[config.mk]
export PLATFORM = asap7
export DESIGN_NAME = mem_access_unit
export DESIGN_NICKNAME = d
export VERILOG_FILES = /design/src/rtl/mem_access_pkg.sv /design/src/rtl/mem_access_unit_load_extender.sv /design/src/rtl/mem_access_unit.sv
export SDC_FILE = /design/constraint.sdc
export NUM_CORES = 1
export LEC_CHECK = 0
export ABC_CLOCK_PERIOD_IN_PS = 490
export BUFFER_PORTS_ARGS = -buffer_cell BUFx2_ASAP7_75t_R
export CORE_MARGIN = 1
export CORE_UTILIZATION = 50
export CORNER = TC
export DETAILED_ROUTE_END_ITERATION = 8
export PLACE_DENSITY = 0.79
export REMOVE_ABC_BUFFERS = 1
export SLEW_MARGIN = 20
export SYNTH_ARGS = -nofsm -noshare
export SYNTH_HDL_FRONTEND = slang
export SYNTH_SLANG_ARGS = --single-unit
[constraint.sdc]
# times in ps, capacitances in fF
create_clock -name CLK -period 490 [get_ports CLK]
set_input_delay 49 -clock CLK [delete_from_list [all_inputs] [get_ports CLK]]
set_output_delay 49 -clock CLK [all_outputs]
set_load 3 [all_outputs]
[src/rtl/mem_access_pkg.sv]
// -----------------------------------------------------------------------------
// mem_access_pkg
// Shared types and constants for the MEM-stage data-memory access unit:
//   - state_t     : access FSM states (IDLE, BUSY, DONE)
//   - acc_size_t  : decoded access width (byte / halfword / word)
//   - F3_*        : funct3 encodings for loads and stores
//   - BE_*        : byte-enable patterns for lane 0, shifted by the address
//   - size_of()   : funct3 -> access width (unused codes behave as word)
//   - is_misaligned() : alignment rule for a given width and byte offset
// -----------------------------------------------------------------------------
package mem_access_pkg;

  typedef enum logic [1:0] {
    IDLE = 2'd0,
    BUSY = 2'd1,
    DONE = 2'd2
  } state_t;

  typedef enum logic [1:0] {
    SZ_BYTE = 2'd0,
    SZ_HALF = 2'd1,
    SZ_WORD = 2'd2
  } acc_size_t;

  localparam logic [2:0] F3_B  = 3'b000;
  localparam logic [2:0] F3_H  = 3'b001;
  localparam logic [2:0] F3_W  = 3'b010;
  localparam logic [2:0] F3_BU = 3'b100;
  localparam logic [2:0] F3_HU = 3'b101;

  localparam logic [3:0] BE_BYTE = 4'b0001;
  localparam logic [3:0] BE_HALF = 4'b0011;
  localparam logic [3:0] BE_WORD = 4'b1111;

  function automatic acc_size_t size_of(input logic [2:0] f3);
    case (f3)
      F3_B, F3_BU: size_of = SZ_BYTE;
      F3_H, F3_HU: size_of = SZ_HALF;
      default:     size_of = SZ_WORD;
    endcase
  endfunction

  function automatic logic is_misaligned(input acc_size_t sz, input logic [1:0] off);
    case (sz)
      SZ_BYTE: is_misaligned = 1'b0;
      SZ_HALF: is_misaligned = off[0];
      default: is_misaligned = (off != 2'b00);
    endcase
  endfunction

endpackage

[src/rtl/mem_access_unit_load_extender.sv]
// -----------------------------------------------------------------------------
// load_extender
// Combinational little-endian load lane selection and extension.
// Ports:
//   rdata_i   [31:0] raw word read from the data memory
//   addr_lo_i [1:0]  byte offset of the access inside the word
//   funct3_i  [2:0]  access size/sign (B, H, W, BU, HU; others act as W)
//   result_o  [31:0] sign- or zero-extended load value
// -----------------------------------------------------------------------------
module load_extender
  import mem_access_pkg::*;
(
  input  logic [31:0] rdata_i,
  input  logic [1:0]  addr_lo_i,
  input  logic [2:0]  funct3_i,
  output logic [31:0] result_o
);

  logic [7:0]  byte_lane;
  logic [15:0] half_lane;

  // Byte offset selects the lane; halfwords only ever sit at offset 0 or 2.
  assign byte_lane = rdata_i[8*addr_lo_i +: 8];
  assign half_lane = addr_lo_i[1] ? rdata_i[31:16] : rdata_i[15:0];

  always_comb begin
    case (funct3_i)
      F3_B:    result_o = {{24{byte_lane[7]}}, byte_lane};
      F3_BU:   result_o = {24'h000000, byte_lane};
      F3_H:    result_o = {{16{half_lane[15]}}, half_lane};
      F3_HU:   result_o = {16'h0000, half_lane};
      default: result_o = rdata_i;
    endcase
  end

endmodule

[src/rtl/mem_access_unit.sv]
// -----------------------------------------------------------------------------
// mem_access_unit
// MEM-stage data-memory access controller. Launches loads/stores from the
// EX/MEM register onto a req/ack bus, stalls the pipeline while the access is
// outstanding and presents the extended load result for one DONE cycle so
// mem_wb can capture it.
//
// Optional feature macro: MEM_TIMEOUT_EN
//   defined   : BUSY aborts after TIMEOUT_CYCLES cycles without mem_ack and
//               pulses bus_error_MEM during the DONE cycle.
//   undefined : BUSY waits indefinitely, bus_error_MEM is tied to 0.
//
// Ports:
//   CLK, RESET_N         clock, asynchronous active-low reset
//   MemRead_MEM          load present in MEM
//   MemWrite_MEM         store present in MEM (wins if both are high)
//   funct3_MEM           access size/sign
//   alu_resultado_MEM    byte address
//   write_data_MEM       store data (rs2)
//   mem_req/we/addr/be/wdata  registered bus request, stable while BUSY
//   mem_rdata, mem_ack   bus response (rdata valid with the one-cycle ack)
//   salida_ram_MEM       extended load result, valid in DONE only
//   stall_MEM            freeze IF..MEM while the access is in flight
//   misaligned_MEM       combinational misaligned-access flag
//   bus_error_MEM        bus timeout flag
// -----------------------------------------------------------------------------
module mem_access_unit
  import mem_access_pkg::*;
#(
  parameter int size           = 32,
  parameter int TIMEOUT_CYCLES = 255
) (
  input  logic            CLK,
  input  logic            RESET_N,
  input  logic            MemRead_MEM,
  input  logic            MemWrite_MEM,
  input  logic [2:0]      funct3_MEM,
  input  logic [size-1:0] alu_resultado_MEM,
  input  logic [size-1:0] write_data_MEM,
  output logic            mem_req,
  output logic            mem_we,
  output logic [size-1:0] mem_addr,
  output logic [3:0]      mem_be,
  output logic [size-1:0] mem_wdata,
  input  logic [size-1:0] mem_rdata,
  input  logic            mem_ack,
  output logic [size-1:0] salida_ram_MEM,
  output logic            stall_MEM,
  output logic            misaligned_MEM,
  output logic            bus_error_MEM
);

  state_t          state_q, state_d;
  logic            req_q, req_d;
  logic            we_q, we_d;
  logic [size-1:0] addr_q, addr_d;
  logic [3:0]      be_q, be_d;
  logic [size-1:0] wdata_q, wdata_d;
  logic [1:0]      off_q, off_d;
  logic [2:0]      f3_q, f3_d;
  logic [size-1:0] salida_q, salida_d;

  logic            access;
  logic            misaligned;
  acc_size_t       acc_size;
  logic [1:0]      off_in;
  logic [3:0]      store_be;
  logic [size-1:0] store_wdata;
  logic [size-1:0] load_result;

`ifdef MEM_TIMEOUT_EN
  localparam int CNT_W = ($clog2(TIMEOUT_CYCLES + 1) > 8) ? $clog2(TIMEOUT_CYCLES + 1) : 8;
  logic [CNT_W-1:0] cnt_q, cnt_d;
  logic             berr_q, berr_d;
`else
  logic unused_timeout_cfg;
  assign unused_timeout_cfg = ^TIMEOUT_CYCLES;
`endif

  // ---------------------------------------------------------------------------
  // Request decode (only acted upon in IDLE)
  // ---------------------------------------------------------------------------
  assign access     = MemRead_MEM | MemWrite_MEM;
  assign off_in     = alu_resultado_MEM[1:0];
  assign acc_size   = size_of(funct3_MEM);
  assign misaligned = access & is_misaligned(acc_size, off_in);

  always_comb begin
    case (acc_size)
      SZ_BYTE: begin
        store_be    = BE_BYTE << off_in;
        store_wdata = {4{write_data_MEM[7:0]}};
      end
      SZ_HALF: begin
        store_be    = BE_HALF << off_in;
        store_wdata = {2{write_data_MEM[15:0]}};
      end
      default: begin
        store_be    = BE_WORD;
        store_wdata = write_data_MEM;
      end
    endcase
  end

  // Extraction uses the offset/funct3 latched at launch, not the live inputs.
  load_extender u_load_extender (
    .rdata_i   (mem_rdata),
    .addr_lo_i (off_q),
    .funct3_i  (f3_q),
    .result_o  (load_result)
  );

  // ---------------------------------------------------------------------------
  // Next-state and outputs
  // ---------------------------------------------------------------------------
  always_comb begin
    // NOTE: every signal written here gets a default first, so no path can
    // leave one unassigned and infer a latch.
    state_d   = state_q;
    req_d     = req_q;
    we_d      = we_q;
    addr_d    = addr_q;
    be_d      = be_q;
    wdata_d   = wdata_q;
    off_d     = off_q;
    f3_d      = f3_q;
    salida_d  = salida_q;
    stall_MEM = 1'b0;
`ifdef MEM_TIMEOUT_EN
    cnt_d     = cnt_q;
    berr_d    = berr_q;
`endif

    case (state_q)
      IDLE: begin
        if (access && !misaligned) begin
          stall_MEM = 1'b1;
          state_d   = BUSY;
          req_d     = 1'b1;
          we_d      = MemWrite_MEM;
          addr_d    = {alu_resultado_MEM[size-1:2], 2'b00};
          be_d      = MemWrite_MEM ? store_be : BE_WORD;
          wdata_d   = MemWrite_MEM ? store_wdata : '0;
          off_d     = off_in;
          f3_d      = funct3_MEM;
        end
      end

      BUSY: begin
        stall_MEM = 1'b1;
        if (mem_ack) begin
          req_d    = 1'b0;
          salida_d = we_q ? '0 : load_result;
          state_d  = DONE;
`ifdef MEM_TIMEOUT_EN
        end else if (cnt_q == CNT_W'(TIMEOUT_CYCLES - 1)) begin
          req_d    = 1'b0;
          salida_d = '0;
          berr_d   = 1'b1;
          state_d  = DONE;
        end else begin
          cnt_d = cnt_q + 1'b1;
`endif
        end
      end

      DONE: begin
        // Result is held this cycle for mem_wb, then cleared so it never leaks
        // into a later instruction.
        state_d  = IDLE;
        salida_d = '0;
`ifdef MEM_TIMEOUT_EN
        cnt_d    = '0;
        berr_d   = 1'b0;
`endif
      end

      default: state_d = IDLE;
    endcase
  end

  // ---------------------------------------------------------------------------
  // State registers
  // ---------------------------------------------------------------------------
  // NOTE: sequential state uses non-blocking assignments and an asynchronous
  // active-low reset, so an abort drops mem_req without waiting for a clock.
  always_ff @(posedge CLK or negedge RESET_N) begin
    if (!RESET_N) begin
      state_q  <= IDLE;
      req_q    <= 1'b0;
      we_q     <= 1'b0;
      addr_q   <= '0;
      be_q     <= 4'b0000;
      wdata_q  <= '0;
      off_q    <= 2'b00;
      f3_q     <= 3'b000;
      salida_q <= '0;
`ifdef MEM_TIMEOUT_EN
      cnt_q    <= '0;
      berr_q   <= 1'b0;
`endif
    end else begin
      state_q  <= state_d;
      req_q    <= req_d;
      we_q     <= we_d;
      addr_q   <= addr_d;
      be_q     <= be_d;
      wdata_q  <= wdata_d;
      off_q    <= off_d;
      f3_q     <= f3_d;
      salida_q <= salida_d;
`ifdef MEM_TIMEOUT_EN
      cnt_q    <= cnt_d;
      berr_q   <= berr_d;
`endif
    end
  end

  assign mem_req        = req_q;
  assign mem_we         = we_q;
  assign mem_addr       = addr_q;
  assign mem_be         = be_q;
  assign mem_wdata      = wdata_q;
  assign salida_ram_MEM = salida_q;
  assign misaligned_MEM = misaligned;
`ifdef MEM_TIMEOUT_EN
  assign bus_error_MEM  = berr_q;
`else
  assign bus_error_MEM  = 1'b0;
`endif

endmodule

==> results of run 1 <==
## placed cells by master (no fill, tap or decap)
master	count
AND2x2	72
AND3x1	11
AND4x1	16
AND4x2	1
AND5x1	9
AND5x2	1
AO211x2	2
AO21x1	100
AO222x2	7
AO31x2	7
AO32x1	51
AOI21x1	5
BUFx10	2
BUFx2	207
BUFx3	5
BUFx4	9
BUFx6f	2
DFFASRHQNx1	107
INVx1	111
INVx2	1
INVx3	1
INVx4	2
NAND2x1	5
NAND2x2	1
NOR2x1	3
OA211x2	10
OA21x2	12
OAI21x1	1
OR2x2	17
OR3x1	9
OR4x1	1
TIEHIx1	107
TIELOx1	3
## cell type report
type                       instances  area (sq um)  share of cell area (%)
sequential                       107          40.6                    38.6
tap                               94          2.74                    2.61
clock inverter                     3         0.248                   0.236
timing repair buffer             213          15.7                    15.0
inverter                         112          4.91                    4.67
multi-input combinational        341          34.7                    33.0
clock buffer                      12          1.40                    1.33
tie                              110          4.81                    4.58
## through the flow
step | area, sq um | utilization, %
2_1_floorplan | 85.0 | -
3_3_place_gp | 103 | 63.1
4_1_cts | 105 | 64.1
6_report | 105 | 64.2
3_5_place_dp | 103 | 63.1
5_1_grt | 105 | 64.2
## kinds of logic after synthesis
logic type             count (synthesis)
and+or+nand+nor                      146
AOI/OAI and AO/OA                    195
DFF                                  107
other                                  2
buffers and inverters                155
## cells in the mapped netlist (2+ instances only)
library cell  count  area, sq um
OR2x2            17         1.49
AND2x2           72         6.30
AO211x2           2        0.467
AOI21x1           5        0.583
OR3x1             9        0.787
NAND2x1           5        0.437
AO31x2            7         1.63
OA21x2           12         1.22
AND4x1           16         1.63
AO222x2           7         1.22
INVx1           111         4.86
BUFx3            10        0.875
BUFx2            29         2.11
AND3x1           11        0.962
NOR2x1            3        0.262
AO21x1          100         8.75
DFFASRHQNx1     107         40.6
AO32x1           51         5.95
AND5x1            9         1.05
BUFx6f            4        0.583
OA211x2          10         1.17
## worst register-to-register path: cells and delay by family (launching register included)
family / cells / stage delay, ps
AOI/OAI and AO/OA: 3 / 174
DFF: 1 / 106
buffers and inverters: 1 / 62
## where the power goes
group	internal (mW)	leakage, nW	switching (mW)
Combinational	0.243	52.6	0.322
Clock	0.0552	2.04	0.0841
Sequential	0.366	17.5	0.0417
Total	0.664	72.2	0.448
## state kept, by name, indices dropped and copies added (netlist names)
| name | flops |
|---|---|
| mem_req | 1 |
| mem_wdata | 32 |
| off_q | 2 |
| f3_q | 3 |
| salida_ram_MEM | 32 |
| state_q | 2 |
| mem_addr | 30 |
| mem_we | 1 |
| mem_be | 4 |
## metal layers
metal / GRT usage [%] / part of all wire (%) / vias up
M4: 3.51 / 13 / 139
M2: 25.3 / 33 / 3705
M7: 0 / 0 / -
M6: 0 / 0 / 0
M1: - / - / 2551
M5: 5.02 / 6.6 / 0
M3: 21.5 / 47 / 606
## worst paths after layout
path / startpoint / to / slack (ps) / depth (start not counted)
max: state_q[1] / stall_MEM / 104 / 4
min: mem_rdata[0] / salida_ram_MEM[0] / 4 / 2
max reg2reg: off_q[1] / salida_ram_MEM[27] / 131 / 4
min reg2reg: mem_be[3] / mem_be[3] / 56 / 1
max in group asynchronous: RESET_N / salida_ram_MEM[0] / 356 / 3
min in group asynchronous: RESET_N / mem_addr[5] / 11 / 2
==> qor.txt, run 1 <==
FILL cells: 919
outcome: completed
CTS tree: built
via count: 7001
Final Critical Period: 386 ps
Seq/Total Area, Yosys: 48.4%
Leakage: 72.2 nW
Crit-path slowest cell: AND5x2
Setup CP Type: reg -> out
Initial Util: 51.2%
final std cells w/o fill: 992
Hold Buf Count CTS: 1
row count: 47
clock buffer count from CTS: 9
Placed Cells: 975
first-pass GRT wire length: 3250 microns
Slew Viols, Final: 0
Min Hold Slack: 4.37 ps
cell breakdown of the critical path: BUFx3 > AND5x2 > AO21x1 > BUFx2
Synth async-reset ratio: 100%
gr usage total: 11.2%
Setup Skew: 4.53 ps
Placer Congestion: 0.578
worst-margin pin slew: 186 ps
WL M2: 682 microns
vias in the first global route: 6364
wire per inst: 2.08 microns
Slew headroom: 41.8%
Critical Path RT: 441 ps
IO buf count: 205
worst hold path type: in -> reg
adder-cell share of the synthesized area: 0%
max cap viols: 0
setup TNS: 0 ps
Post-CTS Setup Inserts: 0
WL M4: 266 microns
CP startpoint kind: register
P per Cell Area: 10600 nW/um^2
Compound-Gate Fraction of Synth Area: 25.2%
CTS Sinks: 107
pre-CTS WS: 112 ps
Total Power: 1.11 mW
peak fanout along the critical path: 42
die height: 14.9 microns
mean post-synth cell area: 0.139 sq um
htree depth: 3
IO Count: 209
Mapped Cells: 605
Clk pin slew, worst setup/hold paths: 29 ps
Clock Latency Late Sink: 67 ps
CP arrival: 337 ps
RSZ-0062 raised after global routing: false
gr ovfl total: 0
Synth cell types: 29
WL M3: 981 microns
final net count: 998
fraction of layout cells with a size suffix above 1: 40.0%
ys flop type: DFFASRHQNx1
worst vdd ir: 2460 uV
vias per cell: 7.06
Synth Register Bits: 107
largest net degree at the start of global routing: 56
Longest Clk Path Bufs: 2
Antenna Cells: 0
cell area after synthesis: 83.8 sq um
CP top delay family: simple AND/OR/NAND/NOR gates
simple-gate share of the synthesized area: 16.2%
combinational family with the most area after synthesis: compound AO/OA/AOI/OAI gates
DP HPWL: 1570 microns
Tcrit/Tclk final: 78.8%
YS warnings: 1
post-route ant nets: 0
max incr delay on CP: 94 ps
Worst Path Buf+Inv: 2
clk root buf: BUFx4
DRT Wirelength: 2070 microns
die width: 14.9 microns
Peak Freq: 2590 MHz
CP Capture Type: primary output
Post-CTS Resized: 0
Final Hold Viols: 0
xor/xnor cell area share of the yosys netlist: 0%
final setup margin: 104 ps
core area: 164 sq um
drc violations: 0
die footprint: 223 sq um
DR pass1 iterations: 4
Area Overhead vs Synth: 25.4%
final count of negative-setup-slack endpoints: 0
Iter 0 DRT Violations: 162
(Power assumes the default switching activity.)
==> run 2: changes to the inputs <==
Settings changed: ABC_CLOCK_PERIOD_IN_PS 490 to 345, CORE_UTILIZATION 50 to 48.
Clock period 490 ps to 345 ps, I/O delays scaled along.
==> qor.txt, run 2 (same netlist as run 1, synthesis figures left out) <==
FILL cells: 929 (+1.1%)
Setup CP Type: reg -> out
reg-to-reg startpoint: state_q[1]
row count: 48 (+2.1%)
worst-margin pin slew: 128 ps (-58.4 ps)
IO buf count: 205 (unchanged)
DR pass1 iterations: 4 (unchanged)
gr ovfl total: 0 (unchanged)
worst vdd ir: 3680 uV (+50%)
clk root buf: BUFx4
Longest Clk Path Bufs: 2 (unchanged)
largest net degree at the start of global routing: 43 (-23%)
vias per cell: 6.80 (-3.6%)
gr usage total: 11.3% (+0.059 points)
Post-CTS Resized: 0 (unchanged)
Iter 0 DRT Violations: 204 (+26%)
Comb pwr share: 52.6% (+1.8 points)
Final Critical Period: 306 ps
final std cells w/o fill: 1063 (+7.2%)
CP Capture Type: primary output
CTS tree: built
Placed Cells: 992 (+1.7%)
Slew headroom: 60.1% (+18 points)
Leakage: 77.3 nW (+7.2%)
vias in the first global route: 6838 (+7.4%)
Critical Path Source: state_q[0]
via count: 7232 (+3.3%)
sw frac: 40.6% (+0.36 points)
die height: 15.2 microns (+1.8%)
DRT Wirelength: 2140 microns (+3.7%)
CP arrival: 271 ps (-66 ps)
Post-CTS Setup Inserts: 0 (unchanged)
fraction of layout cells with a size suffix above 1: 44.3% (+4.3 points)
switching pwr: 0.645 mW (+44%)
RSZ-0062 raised after global routing: false
Critical Path RT: 311 ps (-131 ps)
core area: 171 sq um (+4.3%)
clock buffer count from CTS: 9 (unchanged)
CTS Sinks: 107 (unchanged)
Tcrit/Tclk final: 88.7%
htree depth: 3 (unchanged)
CP startpoint kind: register
IO Count: 209 (unchanged)
Antenna Cells: 0 (unchanged)
drc violations: 0 (unchanged)
Final Hold Viols: 0 (unchanged)
P per Cell Area: 14400 nW/um^2 (+36%)
commonest non-fill, non-tap cell in the layout: BUFx2
Initial Util: 49.1% (-2.1 points)
Peak Freq: 3270 MHz
outcome: completed
Placer Congestion: 0.591 (+2.3%)
post-route ant nets: 0 (unchanged)
wire per inst: 2.02 microns (-3.2%)
worst hold path type: in -> reg
Setup Skew: 4.55 ps (+0.0155 ps)
setup TNS: 0 ps (unchanged)
die footprint: 231 sq um (+3.6%)
DP HPWL: 1590 microns (+1.6%)
final net count: 1067 (+6.9%)
max cap viols: 0 (unchanged)
Area Overhead vs Synth: 31.7%
sequential share of power: 35.9% (-0.8 points)
hold wc startpoint: alu_resultado_MEM[1]
final count of negative-setup-slack endpoints: 0 (unchanged)
Slew Viols, Final: 0 (unchanged)
Int Pwr: 0.942 mW (+42%)
Clock Latency Late Sink: 67 ps (about the same)
die width: 15.2 microns (+1.8%)
Clock Power Share: 11.5% (-1.0 points)
Clk pin slew, worst setup/hold paths: 33 ps (+3 ps)
commonest cells after routing, fill and taps aside: 261 x BUFx2, 111 x INVx1, 107 x DFFASRHQNx1, 107 x TIEHIx1, 100 x AO21x1
peak fanout along the critical path: 18 (-57%)
first-pass GRT wire length: 3330 microns (+2.5%)
run 2: cell count changes in the layout (fill, tap and decap cells not counted):
| cell | before | now |
|---|---|---|
| BUFx10 | 2 | 0 |
| BUFx2 | 207 | 261 |
| BUFx3 | 5 | 20 |
| CKINVDCx5p33 | 0 | 1 |
| INVx5 | 0 | 1 |
run 2: worst paths after layout:
path | depth (start not counted) | slack [ps] | to
setup / recovery | 3 | 39 | stall_MEM
hold / removal | 3 | 1 | mem_be[1]
setup reg to reg | 4 | 49 | salida_ram_MEM[30]
hold reg to reg | 1 | 57 | mem_be[1]
max in group asynchronous | 4 | 251 | salida_ram_MEM[20]
min in group asynchronous | 3 | 8 | mem_addr[18]
run 2: worst max-delay path, stage by stage (launching register included):
cell and delay (ps):
DFFASRHQNx1 82, AND5x2 70, AO21x1 26, BUFx2 25
run 2: power by group through the flow:
stage / clock (mW) / sequential [mW] / combinational, mW
6_report: 0.182 / 0.571 / 0.834
5_1_grt: 0.196 / 0.578 / 0.870
3_3_place_gp: 0 / 0.579 / 0.816
2_1_floorplan: 0 / 0.584 / 0.547
4_1_cts: 0.185 / 0.571 / 0.833
3_5_place_dp: 0 / 0.582 / 0.820
run 2: through the flow:
stage	setup slack [ps]	hold slack (ps)	power (mW)	utilization (%)	area, sq um
floorplan	5.29	13.3	1.13	-	85.0
global placement	65.6	56.8	1.39	61.3	105
detailed placement	58.9	56.6	1.40	61.3	105
CTS	36.4	0.417	1.59	64.5	110
global route	25.1	0.0386	1.64	64.7	110
finish	39.1	1.28	1.59	64.7	110
run 2: timing repair:
action / in CTS / in global routing
endpoints found under the hold margin: 92 / 4
endpoints found under the setup margin: 0 / 0
hold buffers: 52 / 4
run 2: final cells by class:
class	instances	area, sq um	share of cell area [%]
multi-input cells	341	34.7	31.4
inverters	112	4.91	4.45
clock buffers	10	0.991	0.898
clock inverters	5	0.671	0.607
well taps	96	2.80	2.53
flip-flops and latches	107	40.6	36.7
repair buffers	282	21.0	19.0
tie cells	110	4.81	4.36
run 2: per-layer routing:
| layer | vias to the layer above | GRT usage, % | wire, microns | share of wire (%) |
|---|---|---|---|---|
| M3 | 596 | 22.4 | 1030 | 48 |
| M4 | 140 | 5.15 | 290 | 14 |
| M1 | 2689 | - | - | - |
| M5 | 2 | 4.90 | 143 | 6.7 |
| M7 | - | 0 | 0 | 0 |
| M6 | 0 | 0 | 0 | 0 |
| M2 | 3805 | 23.0 | 683 | 32 |
